$ cat src/rtl/rab_arb_pkg.sv
// Shared types and constants for the RAB lookup arbiter.
//   state_t      : arbiter FSM states
//   lookup_res_t : captured lookup result presented on the response side
//   MAX_PORTS    : upper bound on the number of requesters
package rab_arb_pkg;

  localparam int unsigned MAX_PORTS = 8;

  typedef enum logic [1:0] {
    IDLE,
    LOOKUP,
    RESP
  } state_t;

  typedef struct packed {
    logic        accept;
    logic [31:0] out_addr;
    logic        master_select;
  } lookup_res_t;

endpackage

$ cat src/rtl/rab_rr_arb.sv
// Combinational round-robin picker.
// Ports:
//   req        : request vector, one bit per port
//   last_grant : index of the most recently granted port
//   grant      : one-hot grant (zero when no request)
//   grant_idx  : index of the granted port (zero when no request)
// The search starts at last_grant+1 and wraps modulo N_PORTS.
module rab_rr_arb
  import rab_arb_pkg::*;
#(
  parameter int unsigned N_PORTS = 3,
  parameter int unsigned IDX_W   = 2
) (
  input  logic [N_PORTS-1:0] req,
  input  logic [IDX_W-1:0]   last_grant,
  output logic [N_PORTS-1:0] grant,
  output logic [IDX_W-1:0]   grant_idx
);

  logic        found;
  int unsigned idx;

  always_comb begin
    grant     = '0;
    grant_idx = '0;
    found     = 1'b0;
    idx       = 0;
    for (int unsigned off = 1; off <= MAX_PORTS; off++) begin
      if (!found && off <= N_PORTS) begin
        idx = 32'(last_grant) + off;
        if (idx >= N_PORTS) begin
          idx = idx - N_PORTS;
        end
        for (int unsigned i = 0; i < N_PORTS; i++) begin
          if (!found && i == idx && req[i]) begin
            grant[i]  = 1'b1;
            grant_idx = IDX_W'(i);
            found     = 1'b1;
          end
        end
      end
    end
  end

endmodule

$ cat src/rtl/rab_lookup_arb.sv
// Shares a single RAB slice lookup between N_PORTS requesters.
// Round-robin grant in IDLE, one lookup cycle, then a held response to the
// granted port. Misses are logged to the miss interface (unless it is full)
// and per-port miss/prot/multi interrupt pulses are raised with the first
// response cycle.
// Ports:
//   s_axi_aclk, s_axi_areset     : clock, synchronous active-high reset
//   req_*                        : per-port request (valid/ready, range, rw, id)
//   lu_*                         : request to / result from the shared slice
//   rsp_*                        : per-port response handshake and decision
//   miss_*                       : miss log strobe, address, {port,id}, fifo full
//   int_miss/int_prot/int_multi  : per-port one-cycle interrupt pulses
//   stat_hits/misses/drops       : saturating lookup counters
// Optional feature: define RAB_LOOKUP_STATS_EN to build the counters;
// otherwise the stat_* ports are tied to zero.
module rab_lookup_arb
  import rab_arb_pkg::*;
#(
  parameter int unsigned N_PORTS        = 3,
  parameter int unsigned C_AXI_ID_WIDTH = 8,
  parameter int unsigned PORT_ID_WIDTH  = 2
) (
  input  logic                                    s_axi_aclk,
  input  logic                                    s_axi_areset,
  input  logic [N_PORTS-1:0]                      req_valid,
  output logic [N_PORTS-1:0]                      req_ready,
  input  logic [N_PORTS*32-1:0]                   req_addr_min,
  input  logic [N_PORTS*32-1:0]                   req_addr_max,
  input  logic [N_PORTS-1:0]                      req_rw,
  input  logic [N_PORTS*C_AXI_ID_WIDTH-1:0]       req_id,
  output logic [31:0]                             lu_addr_min,
  output logic [31:0]                             lu_addr_max,
  output logic                                    lu_rw,
  input  logic                                    lu_hit,
  input  logic                                    lu_prot,
  input  logic                                    lu_multi,
  input  logic [31:0]                             lu_out_addr,
  input  logic                                    lu_master_select,
  output logic [N_PORTS-1:0]                      rsp_valid,
  input  logic [N_PORTS-1:0]                      rsp_ready,
  output logic                                    rsp_accept,
  output logic                                    rsp_drop,
  output logic [31:0]                             rsp_out_addr,
  output logic                                    rsp_master_select,
  output logic                                    miss_valid,
  output logic [31:0]                             miss_addr,
  output logic [PORT_ID_WIDTH+C_AXI_ID_WIDTH-1:0] miss_id,
  input  logic                                    miss_full,
  output logic [N_PORTS-1:0]                      int_miss,
  output logic [N_PORTS-1:0]                      int_prot,
  output logic [N_PORTS-1:0]                      int_multi,
  output logic [31:0]                             stat_hits,
  output logic [31:0]                             stat_misses,
  output logic [31:0]                             stat_drops
);

  state_t                      state;
  logic [PORT_ID_WIDTH-1:0]    last_grant;
  logic [PORT_ID_WIDTH-1:0]    port_q;
  logic [C_AXI_ID_WIDTH-1:0]   id_q;
  lookup_res_t                 res_q;

  logic [N_PORTS-1:0]          win;
  logic [PORT_ID_WIDTH-1:0]    win_idx;
  logic                        xfer;

  logic [31:0]                 sel_min;
  logic [31:0]                 sel_max;
  logic                        sel_rw;
  logic [C_AXI_ID_WIDTH-1:0]   sel_id;

  logic                        c_multi;
  logic                        c_prot;
  logic                        c_miss;
  logic                        c_hit;

  rab_rr_arb #(
    .N_PORTS (N_PORTS),
    .IDX_W   (PORT_ID_WIDTH)
  ) u_arb (
    .req        (req_valid),
    .last_grant (last_grant),
    .grant      (win),
    .grant_idx  (win_idx)
  );

  // Grant only from IDLE; gated by reset so nothing is offered while held.
  always_comb begin
    req_ready = '0;
    if (state == IDLE && !s_axi_areset) begin
      req_ready = win;
    end
  end

  assign xfer = |req_ready;

  always_comb begin
    sel_min = '0;
    sel_max = '0;
    sel_rw  = 1'b0;
    sel_id  = '0;
    for (int unsigned i = 0; i < N_PORTS; i++) begin
      if (win[i]) begin
        sel_min = req_addr_min[i*32 +: 32];
        sel_max = req_addr_max[i*32 +: 32];
        sel_rw  = req_rw[i];
        sel_id  = req_id[i*C_AXI_ID_WIDTH +: C_AXI_ID_WIDTH];
      end
    end
  end

  // Priority multi > prot > miss > hit.
  always_comb begin
    c_multi = lu_multi;
    c_prot  = !lu_multi && lu_hit && lu_prot;
    c_miss  = !lu_multi && !lu_hit;
    c_hit   = !lu_multi && lu_hit && !lu_prot;
  end

  assign rsp_accept        = res_q.accept;
  assign rsp_out_addr      = res_q.out_addr;
  assign rsp_master_select = res_q.master_select;

  always_ff @(posedge s_axi_aclk) begin
    if (s_axi_areset) begin
      state       <= IDLE;
      last_grant  <= PORT_ID_WIDTH'(N_PORTS - 1);
      port_q      <= '0;
      id_q        <= '0;
      res_q       <= '0;
      lu_addr_min <= '0;
      lu_addr_max <= '0;
      lu_rw       <= 1'b0;
      rsp_valid   <= '0;
      rsp_drop    <= 1'b0;
      miss_valid  <= 1'b0;
      miss_addr   <= '0;
      miss_id     <= '0;
      int_miss    <= '0;
      int_prot    <= '0;
      int_multi   <= '0;
    end else begin
      int_miss   <= '0;
      int_prot   <= '0;
      int_multi  <= '0;
      miss_valid <= 1'b0;
      case (state)
        IDLE: begin
          if (xfer) begin
            // The lu_* registers double as the captured request.
            lu_addr_min <= sel_min;
            lu_addr_max <= sel_max;
            lu_rw       <= sel_rw;
            id_q        <= sel_id;
            port_q      <= win_idx;
            last_grant  <= win_idx;
            state       <= LOOKUP;
          end
        end
        LOOKUP: begin
          res_q.master_select <= lu_master_select;
          rsp_valid[port_q]   <= 1'b1;
          if (c_hit) begin
            res_q.accept   <= 1'b1;
            res_q.out_addr <= lu_out_addr;
            rsp_drop       <= 1'b0;
          end else begin
            res_q.accept   <= 1'b0;
            res_q.out_addr <= '0;
            rsp_drop       <= 1'b1;
          end
          if (c_multi) begin
            int_multi[port_q] <= 1'b1;
          end else if (c_prot) begin
            int_prot[port_q] <= 1'b1;
          end else if (c_miss) begin
            int_miss[port_q] <= 1'b1;
            if (!miss_full) begin
              miss_valid <= 1'b1;
              miss_addr  <= lu_addr_min;
              miss_id    <= {port_q, id_q};
            end
          end
          state <= RESP;
        end
        RESP: begin
          if (rsp_ready[port_q]) begin
            rsp_valid <= '0;
            res_q     <= '0;
            rsp_drop  <= 1'b0;
            state     <= IDLE;
          end
        end
        default: begin
          state <= IDLE;
        end
      endcase
    end
  end

`ifdef RAB_LOOKUP_STATS_EN
  logic [31:0] hits_q;
  logic [31:0] misses_q;
  logic [31:0] drops_q;

  always_ff @(posedge s_axi_aclk) begin
    if (s_axi_areset) begin
      hits_q   <= '0;
      misses_q <= '0;
      drops_q  <= '0;
    end else if (state == LOOKUP) begin
      if (c_hit && hits_q != '1) begin
        hits_q <= hits_q + 32'd1;
      end
      if (c_miss && misses_q != '1) begin
        misses_q <= misses_q + 32'd1;
      end
      if (!c_hit && drops_q != '1) begin
        drops_q <= drops_q + 32'd1;
      end
    end
  end

  assign stat_hits   = hits_q;
  assign stat_misses = misses_q;
  assign stat_drops  = drops_q;
`else
  assign stat_hits   = '0;
  assign stat_misses = '0;
  assign stat_drops  = '0;
`endif

endmodule

$ cat config.mk
export PLATFORM = ihp-sg13g2
export DESIGN_NAME = rab_lookup_arb
export DESIGN_NICKNAME = d
export VERILOG_FILES = /design/src/rtl/rab_arb_pkg.sv /design/src/rtl/rab_rr_arb.sv /design/src/rtl/rab_lookup_arb.sv
export SDC_FILE = /design/constraint.sdc
export NUM_CORES = 1
export LEC_CHECK = 0
export ABC_AREA = 1
export ABC_CLOCK_PERIOD_IN_PS = 1940
export BUFFER_PORTS_ARGS = -buffer_cell sg13g2_buf_4
export CAP_MARGIN = 10
export CELL_PAD_IN_SITES_DETAIL_PLACEMENT = 1
export CELL_PAD_IN_SITES_GLOBAL_PLACEMENT = 1
export CORE_UTILIZATION = 37
export CTS_BUF_LIST = sg13g2_buf_4 sg13g2_buf_8
export DETAILED_ROUTE_END_ITERATION = 7
export GPL_TIMING_DRIVEN = 1
export PLACE_DENSITY_LB_ADDON = 0.1
export REMOVE_ABC_BUFFERS = 1
export SLEW_MARGIN = 20
export SYNTH_ARGS = -nofsm -noshare
export SYNTH_HDL_FRONTEND = slang
export SYNTH_HIERARCHICAL = 1
export SYNTH_SLANG_ARGS = --single-unit
$ cat constraint.sdc
create_clock -name s_axi_aclk -period 1.94 [get_ports s_axi_aclk]
set_clock_uncertainty 0.05 [all_clocks]
set_input_delay 0.291 -clock s_axi_aclk [delete_from_list [all_inputs] [get_ports s_axi_aclk]]
set_output_delay 0.291 -clock s_axi_aclk [all_outputs]
set_load 0.05 [all_outputs]
* After elaboration in Yosys (flattened, before gate mapping)
Index checks and enable logic that the tools add are counted.
Operators by class: add/sub/neg operators 6, multiply operators 0, div/mod/pow operators 0, magnitude comparators 5, equal/unequal tests 10, shift operators 0, muxes and demuxes 67, bitwise gates (word level) 6, reductions and logical operators 48
Operators by type and width (count):
- $mux 32 | 11
- $eq 1x32->1 const A | 3
- $eq 2x32->1 const A | 3
- $ge 32x2->1 const B | 3
- $logic_not 32->1 | 3
- $sub 32x2->32 const B | 3
- $pmux 34 s2 | 1
- $mux 34 | 1
- $mux 33 | 1
- $mux 1 | 30
- $mux 8 | 3
- $logic_and 1x1->1 | 23
- $mux 2 | 11
- $logic_not 1->1 | 12
- $mux 3 | 4
- $add 2x2->3 const B | 2
- $pmux 2 s3 | 1
- $pmux 3 s2 | 1
- $reduce_and 2->1 | 3
- $reduce_or 3->1 | 2
- $not 1->1 | 5
- $reduce_and 5->1 | 1
- $reduce_or 5->1 | 1
- $ne 2x2->1 const B | 2
- 12 further kinds | 12
Storage, ports and cells: register bits after elaboration 169, latch bits 0, RAM bits 0, bits in read-only memories 0, output and inout bits 254, word-level logic and storage cells 160, memories 0

* Logic depth before layout (Yosys ltp)
Gate-level depths: netlist of run 1.
depth after elaboration 50, mapped depth 17

* By module
Netlist of run 1, hierarchy kept.
Modules (own cells, without submodules):
- rab_lookup_arb | times used 1, cells each 1199, area each 17564.3 um2, sequential area each 8230.1 um2
- rab_rr_arb | times used 1, cells each 34, area each 277.6 um2, sequential area each 0.0 um2

* Worst setup path after synthesis of run 1
Ideal clock, no wire load.
kind input-to-output, start point input req_valid[0], end point output req_ready[2], arrival 1.430 ns, data required time 1.599 ns, slack 0.169 ns, stages 11, buffers on the path 3, cell sequence inv_1 > nor2_1 > nand2_1 > nand3_1 > nor2_2 > nand2_1 > nand2_1 > buf_2 > buf_2 > buf_1 > nor2b_1
Between the ends: word-level cells in the longest chain between the ends 41, elaborated cells on any way between the ends 44, those cells by class 19 x mux; 25 x reduce/logical
RTL lines:
- start, declared | line rab_lookup_arb.sv:25 | input logic [N_PORTS-1:0] req_valid,
- $logic_and 1x1->1 | line rab_rr_arb.sv:35 | if (!found && i == idx && req[i]) begin
- $mux 1 | line rab_rr_arb.sv:35
- $logic_not 1->1 | line rab_rr_arb.sv:35
- $logic_and 1x1->1 (2 in a row) | line rab_rr_arb.sv:35
- $mux 1 | line rab_rr_arb.sv:35
- $logic_not 1->1 | line rab_rr_arb.sv:35
- $logic_and 1x1->1 (2 in a row) | line rab_rr_arb.sv:35
- $mux 1 | line rab_rr_arb.sv:35
- (+23 left out)
- $mux 1 | line rab_rr_arb.sv:35
- $mux 1 | line rab_rr_arb.sv:29 | if (!found && off <= N_PORTS) begin
- $logic_not 1->1 | line rab_rr_arb.sv:35
- $logic_and 1x1->1 (2 in a row) | line rab_rr_arb.sv:35
- $mux 1 | line rab_rr_arb.sv:35
- $mux 3 * | line rab_rr_arb.sv:29
- net win[2] | line rab_lookup_arb.sv:63 | logic [N_PORTS-1:0] win;
- $mux 3 * | line rab_lookup_arb.sv:90 | if (state == IDLE && !s_axi_areset) begin
- end, declared | line rab_lookup_arb.sv:26 | output logic [N_PORTS-1:0] req_ready,
Mark *: on every way through the listed nets, which the timed path passes. The rest lies on a longest branch. The select of a mux whose other input is x is not followed.

* Final worst setup path of run 1
start point register last_grant[0], end point output req_ready[2]
Between the ends: word-level cells in the longest chain between the ends 45, elaborated cells on any way between the ends 67, those cells by class 6 x add/sub; 3 x order compare; 6 x eq/ne; 24 x mux; 28 x reduce/logical
RTL lines:
- start, declared | line rab_lookup_arb.sv:58 | logic [PORT_ID_WIDTH-1:0] last_grant;
- start signal, assigned | line rab_lookup_arb.sv:127 | last_grant <= PORT_ID_WIDTH'(N_PORTS - 1);
- start signal, assigned | line rab_lookup_arb.sv:156 | last_grant <= win_idx;
- $add 2x1->3 | line rab_rr_arb.sv:30 | idx = 32'(last_grant) + off;
- $sub 32x2->32 or $ge 32x2->1 (tied branches) | line rab_rr_arb.sv:32, rab_rr_arb.sv:31
- $mux 32 | line rab_rr_arb.sv:31 | if (idx >= N_PORTS) begin
- $logic_not 32->1 | line rab_rr_arb.sv:35
- $logic_and 1x1->1 | line rab_rr_arb.sv:35
- $mux 1 | line rab_rr_arb.sv:35
- $logic_not 1->1 | line rab_rr_arb.sv:35
- $logic_and 1x1->1 (2 in a row) | line rab_rr_arb.sv:35
- (+28 left out)
- $mux 1 | line rab_rr_arb.sv:35
- $mux 1 | line rab_rr_arb.sv:29
- $logic_not 1->1 | line rab_rr_arb.sv:35
- $logic_and 1x1->1 (2 in a row) | line rab_rr_arb.sv:35
- $mux 1 | line rab_rr_arb.sv:35
- $mux 3 * | line rab_rr_arb.sv:29
- net win[2] | line rab_lookup_arb.sv:63
- $mux 3 * | line rab_lookup_arb.sv:90
Marked as above.

==> metrics.yaml, run 1 <==
gr-total-overflow: 0
setup_tns_ns: 0
yosysWarnings: 4
metal2_length_mm: 29.6
total_power_w: 0.0159
firstDrtPassIters: 4
cts_tree: "done"
end_kind: "primary output"
die_h_um: 255
netSwitchingPower_w: 0.00573
synth_area_mm2: 0.0178
wirelength_mm: 55.4
period_needed_ns: 1.84
violations: "max-fanout violations"
final_cell_area_mm2: 0.0264
layout_commonest_cell: "buf_4"
htreeDepth: 5
synth_area_per_cell_um2: 14.5
drive_gt1_frac: 0.327
path_max_fanout: 6
yosysUniqueCellTypes: 29
numPortBuffers: 421
io_pins: 518
place.gp.congestion: 0.614
dp_slack_ns: -0.0586
root_buffer: "buf_8"
routed_via_density: 4.88
taps: 0
layout.nets: 2189
clockBufferDepth: 3
cp-start-kind: "register"
drt_iter0_markers: 426
grt_pass1_vias: 10500
drv_fanout: 1
final_cell_mix: "422 x buf_4, 168 x tiehi, 167 x dfrbpq_1"
run_status: "finished with violations"
grt_max_degree: 17
maxSlewViolCount: 0
swShare: 0.361
synth_area_leaders: "dfrbpq_1 46%, a21oi_1 6.1%, nor2_1 5.3%"
wl_metal4_um: 548
topRoutingLayerUsed: "Metal5"
initial_core_util: 0.378
tightest_slew_ns: 0.346
power-per-cell-area_mw_per_mm2: 601
hold_viol: 0
diodes: 0
detail-route-antenna-nets: 0
dpl.hpwl_mm: 47.2
vias: 9416
clock_latency_ns: 0.31
die_x_um: 255
synthCells: 1233
synth_seq_cells: 168
die_area_mm2: 0.0648
yosysTopAreaCellShare: 0.461
clockPowerShare: 0.186
setup_viol: 0
ys.flop_type: "dfrbpq_1"
seqPwrFrac: 0.396
wire_per_inst_um: 28.7
synth_seq_area_share: 0.461
relSlewSlack: 0.862
min_path_type: "input pin to register"
cp.required_ns: 1.60
cts_hold_buf: 0
fmax_mhz: 544
combPwrFrac: 0.418
synth_top_area_cell: "dfrbpq_1"
drv_cap: 0
ir_worst_vdd_mv: 15.5
setup_slack_ns: 0.103
grtUsageTotal: 0.111
clk_pin_slew_ns: 0.03
setup.worst_path.class: "register to primary output"
core_mm2: 0.0472
fp-row-count: 57
wl_metal3_mm: 25.2
critPathArrivalTime_ns: 1.50
p_leak_nw: 1300
finalCritPeriodShare: 0.947
internal_power_w: 0.0101
place_area_mm2: 0.0251
clock-sinks: 168
antenna_found_initial: 0
cts_inserted_buffers: 49
areaGrowthSynthToFinish_pct: 47.8
grt_pass1_wl_mm: 80.9
drc_errors: 0
## kinds of logic (layout without fill, tap and decap cells)
group | count (synthesis) | in the layout | share of synthesized area
buf+inv | 322 | 758 | 0.154
xor+xnor | 1 | 1 | 0.000814
other cells | 2 | 264 | 0.000814
simple gates | 476 | 476 | 0.241
flops | 168 | 168 | 0.461
compound gates | 264 | 264 | 0.142
## registers in the layout (all words and copies together), names as in the netlist, 2 cells and up
signal	count
lu_addr_max	32
lu_addr_min	32
miss_addr	32
rsp_out_addr	32
miss_id	10
id_q	8
int_miss	3
int_multi	3
int_prot	3
rsp_valid	3
last_grant	2
state	2
## cell type report
cell class                      instances  area [µm²]
Inverter                              134         749
Clock buffer                           49        1160
Sequential cell                       168        8230
Timing Repair Buffer                  567        7430
Fill cell                            3357       20800
Clock inverter                          8        43.5
Tie cell                              264        1920
Multi-Input combinational cell        741        6860
## power by group through the flow
stage / clock network [W] / logic (W) / registers (W)
after floorplan: 0 / 0.00344 / 0.00759
after global placement: 0 / 0.00649 / 0.00629
after detailed placement: 0 / 0.00659 / 0.00632
after CTS: 0.00300 / 0.00663 / 0.00629
after global routing: 0.00316 / 0.00720 / 0.00636
final: 0.00295 / 0.00663 / 0.00628
## path summary, 6_finish.rpt
| kind | to | depth (start not counted) | slack, ns | startpoint |
|---|---|---|---|---|
| max | req_ready[2] | 9 | 0.10 | last_grant[0] |
| max reg2reg | lu_addr_max[23] | 14 | 0.14 | last_grant[0] |
| min | miss_valid | 2 | 0.07 | miss_full |
| min reg2reg | miss_addr[13] | 2 | 0.24 | miss_addr[13] |
## through the flow
stage	utilization	std cells	hold slack, ns
floorplan	-	1307	0.262
finish	0.559	1931	0.0703
global route	0.559	1931	0.0281
global placement	0.533	1872	0.225
detailed placement	0.533	1872	0.230
CTS	0.558	1929	0.0413
## worst max-delay path, cell delays in order (launching register included)
cell and delay (ns):
dfrbpq_1 0.25, xnor2_1 0.16, nand2_2 0.07, nand3_1 0.12, nor2_2 0.10, nand2_1 0.06
nand2_1 0.08, buf_8 0.10, nor2b_1 0.10, buf_4 0.15
## synth_stat cells (2+ instances only)
master	number
nand2_2	5
buf_8	13
nor3_2	21
buf_1	129
nor2_2	43
a21oi_1	119
nand2_1	96
buf_4	10
nand2b_1	2
buf_16	8
o21ai_1	71
nor2_1	131
nand3_1	41
a22oi_1	73
dfrbpq_1	168
nor3_1	31
nor2b_1	62
inv_2	4
buf_2	28
nor2b_2	41
inv_1	129
## per-layer routing
metal	up-vias	global-route usage
Metal3	68	0.183
Metal4	4	0
Metal5	-	0
Metal2	4204	0.269
Metal1	5140	-
## timing repair
action,CTS,global route
gates resized for setup,0,7
setup buffers,0,2
endpoints found under the setup margin,0,72
(Power assumes the default switching activity.)
==> run 2: changes to the inputs <==
CORE_UTILIZATION = 36   (was 37)
SYNTH_HIERARCHICAL = not set   (was 1)
==> run 2 against run 1 <==
  * The run still ends with max-fanout violations unresolved
  * Final area fell by 2.7%
  * Synthesized cell count down 1.9%
  * Global-route usage is 0.18 points lower
  * Area after synthesis is 5.6% lower
  * Final cell count fell by 1.1%
  * Fmax increased by 0.66%
  * Clock-buffer cell count is the same
  * Critical path depth increased by 1
  * Sequential share of layout area is 0.88 points higher
  * Die area fell by 2.5%
  * Power up 2.7%
  * Core utilization rose by 0.18 points
  * Critical path type unchanged
==> metrics.yaml, run 2 <==
gr-total-overflow: 0  # unchanged
clock-sinks: 168  # unchanged
synth_area_mm2: 0.0169  # -5.6%
grt_max_degree: 17  # unchanged
synth_area_leaders: "dfrbpq_1 49%, nand2_1 13%, nor2_1 5.9%"
grt_pass1_vias: 10300  # -2.1%
synthCells: 1209  # -1.9%
yosysTopAreaCellShare: 0.488  # +0.0272
hold_viol: 0  # unchanged
clock_latency_ns: 0.30  # about the same
wirelength_mm: 53.5  # -3.5%
timing.hold.ws_ns: 0.0887  # +0.0185 ns
synth_area_per_cell_um2: 13.9  # -3.7%
maxSlewViolCount: 0  # unchanged
drc_errors: 0  # unchanged
relSlewSlack: 0.827  # -0.0353
dp_slack_ns: -0.0259  # +0.0327 ns
io_pins: 518  # unchanged
detail-route-antenna-nets: 0  # unchanged
ys.flop_type: "dfrbpq_1"
clockBufferDepth: 3  # unchanged
layout_commonest_cell: "buf_4"
total_power_w: 0.0163  # +2.7%
antenna_found_initial: 0  # unchanged
die_x_um: 251  # -1.3%
netlist_top_cells_count: "305 x nand2_1, 168 x dfrbpq_1, 136 x nor2_1"
path_max_fanout: 8  # +2
grt_pass1_wl_mm: 77.8  # -3.8%
cts_hold_buf: 0  # unchanged
cts_inserted_buffers: 49  # unchanged
reg2reg_depth: 16  # +2
areaGrowthSynthToFinish_pct: 52.3
final_cell_mix: "430 x buf_4, 302 x nand2_1, 168 x tiehi"
cts_tree: "done"
r2r_slack_ns: 0.17  # +0.03 ns
fmax_mhz: 548  # +0.66%
hold_start: "s_axi_areset"
fp-row-count: 56  # -1.8%
place_area_mm2: 0.0243  # -3.2%
diodes: 0  # unchanged
drt_iter0_markers: 326  # -23%
min_delay_worst_endpoint: "rsp_out_addr[3]"
initial_core_util: 0.369  # -0.00985
yosysWarnings: 1  # -3
vias: 9272  # -1.5%
min_path_type: "input pin to register"
min_path_cells: 2  # unchanged
yosysUniqueCellTypes: 26  # -10%
r2r-end: "lu_addr_min[1]"
synth_top_area_cell: "dfrbpq_1"
period_needed_ns: 1.83  # -0.0120 ns
wire_per_inst_um: 28.0  # -2.4%
drive_gt1_frac: 0.291  # -0.0360
htreeDepth: 5  # unchanged
critPathArrivalTime_ns: 1.48  # -0.02 ns
setup.worst_path.class: "register to primary output"
core_mm2: 0.0457  # -3.0%
run_status: "finished with violations"
layout.nets: 2167  # -1.0%
routed_via_density: 4.86  # -0.39%
drv_fanout: 1  # unchanged
synth_seq_cells: 168  # unchanged
p_leak_nw: 1250  # -3.8%
firstDrtPassIters: 4  # unchanged
tightest_slew_ns: 0.434  # +0.0886 ns
synth.most_common_cell: "nand2_1"
ir_worst_vdd_mv: 36.2  # +130%
cp-start-kind: "register"
violations: "max-fanout violations"
grtUsageTotal: 0.109  # -0.00184
final_cell_area_mm2: 0.0257  # -2.7%
setup_viol: 0  # unchanged
setup_slack_ns: 0.115  # +0.0120 ns
r2r_start: "last_grant[1]"
clk_pin_slew_ns: 0.03  # about the same
place_inst: 1846  # -1.4%
end_kind: "primary output"
drv_cap: 0  # unchanged
die_area_mm2: 0.0632  # -2.5%
dpl.hpwl_mm: 45.2  # -4.2%
numPortBuffers: 421  # unchanged
die_h_um: 251  # -1.3%
place.gp.congestion: 0.622  # +1.2%
final_cell_count_no_fill: 1909  # -1.1%
synth_seq_area_share: 0.488  # +0.0272
power-per-cell-area_mw_per_mm2: 635  # +5.5%
root_buffer: "buf_8"
taps: 0  # unchanged
cp.required_ns: 1.60  # about the same
finalCritPeriodShare: 0.941  # -0.00619
==> run 2: area by class of cell <==
type | instances | area, µm²
Fill cell | 3242 | 20100
Sequential cell | 168 | 8230
Timing Repair Buffer | 557 | 7330
Multi-Input combinational cell | 801 | 6650
Tie cell | 264 | 1920
Clock buffer | 49 | 1160
Inverter | 62 | 337
Clock inverter | 8 | 43.5
==> run 2: what timing repair did <==
item | in CTS | in global routing
setup buffers | 1 | 5
pin swaps | 3 | 5
setup endpoints to repair | 2 | 100
gates resized for setup | 3 | 25
gates cloned | 0 | 0
==> run 2: kinds of logic (layout without fill, tap and decap cells) <==
family,after synthesis,after routing,share of synthesized area
compound gates,127,127,0.0722
xor+xnor,1,1,0.000861
buf+inv,238,676,0.117
flops,168,168,0.488
other cells,2,264,0.000861
simple gates,673,673,0.320
==> run 2: through the flow <==
| stage | util | setup TNS [ns] |
|---|---|---|
| 2_1_floorplan | - | -169.58 |
| 3_3_place_gp | 0.532 | 0 |
| 3_5_place_dp | 0.532 | -0.0259 |
| 4_1_cts | 0.559 | 0 |
| 5_1_grt | 0.561 | -0.0132 |
| 6_report | 0.561 | 0 |
==> run 2: how the worst max path moves through the flow <==
stage	startpoint	end	slack [ns]
finish	last_grant[1]	req_ready[2]	0.11
floorplan	req_valid[0]	lu_addr_max[11]	-1.81
detailed placement	req_valid[0]	lu_addr_max[4]	-0.03
CTS	last_grant[1]	req_ready[2]	0.003
global route	last_grant[1]	req_ready[2]	-0.01
global placement	req_valid[0]	lu_addr_min[28]	0.13
==> run 2: power by group <==
part | total (W) | switching [W] | internal (W)
Clock | 0.00293 | 0.00107 | 0.00186
Sequential | 0.00637 | 0.000425 | 0.00595
Combinational | 0.00698 | 0.00439 | 0.00259
==> run 2: layer usage <==
layer / vias up / wire length (µm) / track usage
Metal1: 5016 / - / -
Metal2: 4176 / 28100 / 0.268
Metal3: 80 / 24400 / 0.176
Metal4: 0 / 945 / 0.000961
Metal5: - / 0 / 0
==> run 2: worst max-delay path, stage by stage, from the launching register on <==
cell and delay, ns:
dfrbpq_2 0.22, inv_1 0.07, nand2_1 0.06, inv_1 0.06, nand2_2 0.05, nand3_1 0.16, nor2_2 0.11, nand2_2 0.07
a21oi_2 0.12, buf_8 0.12, buf_4 0.13
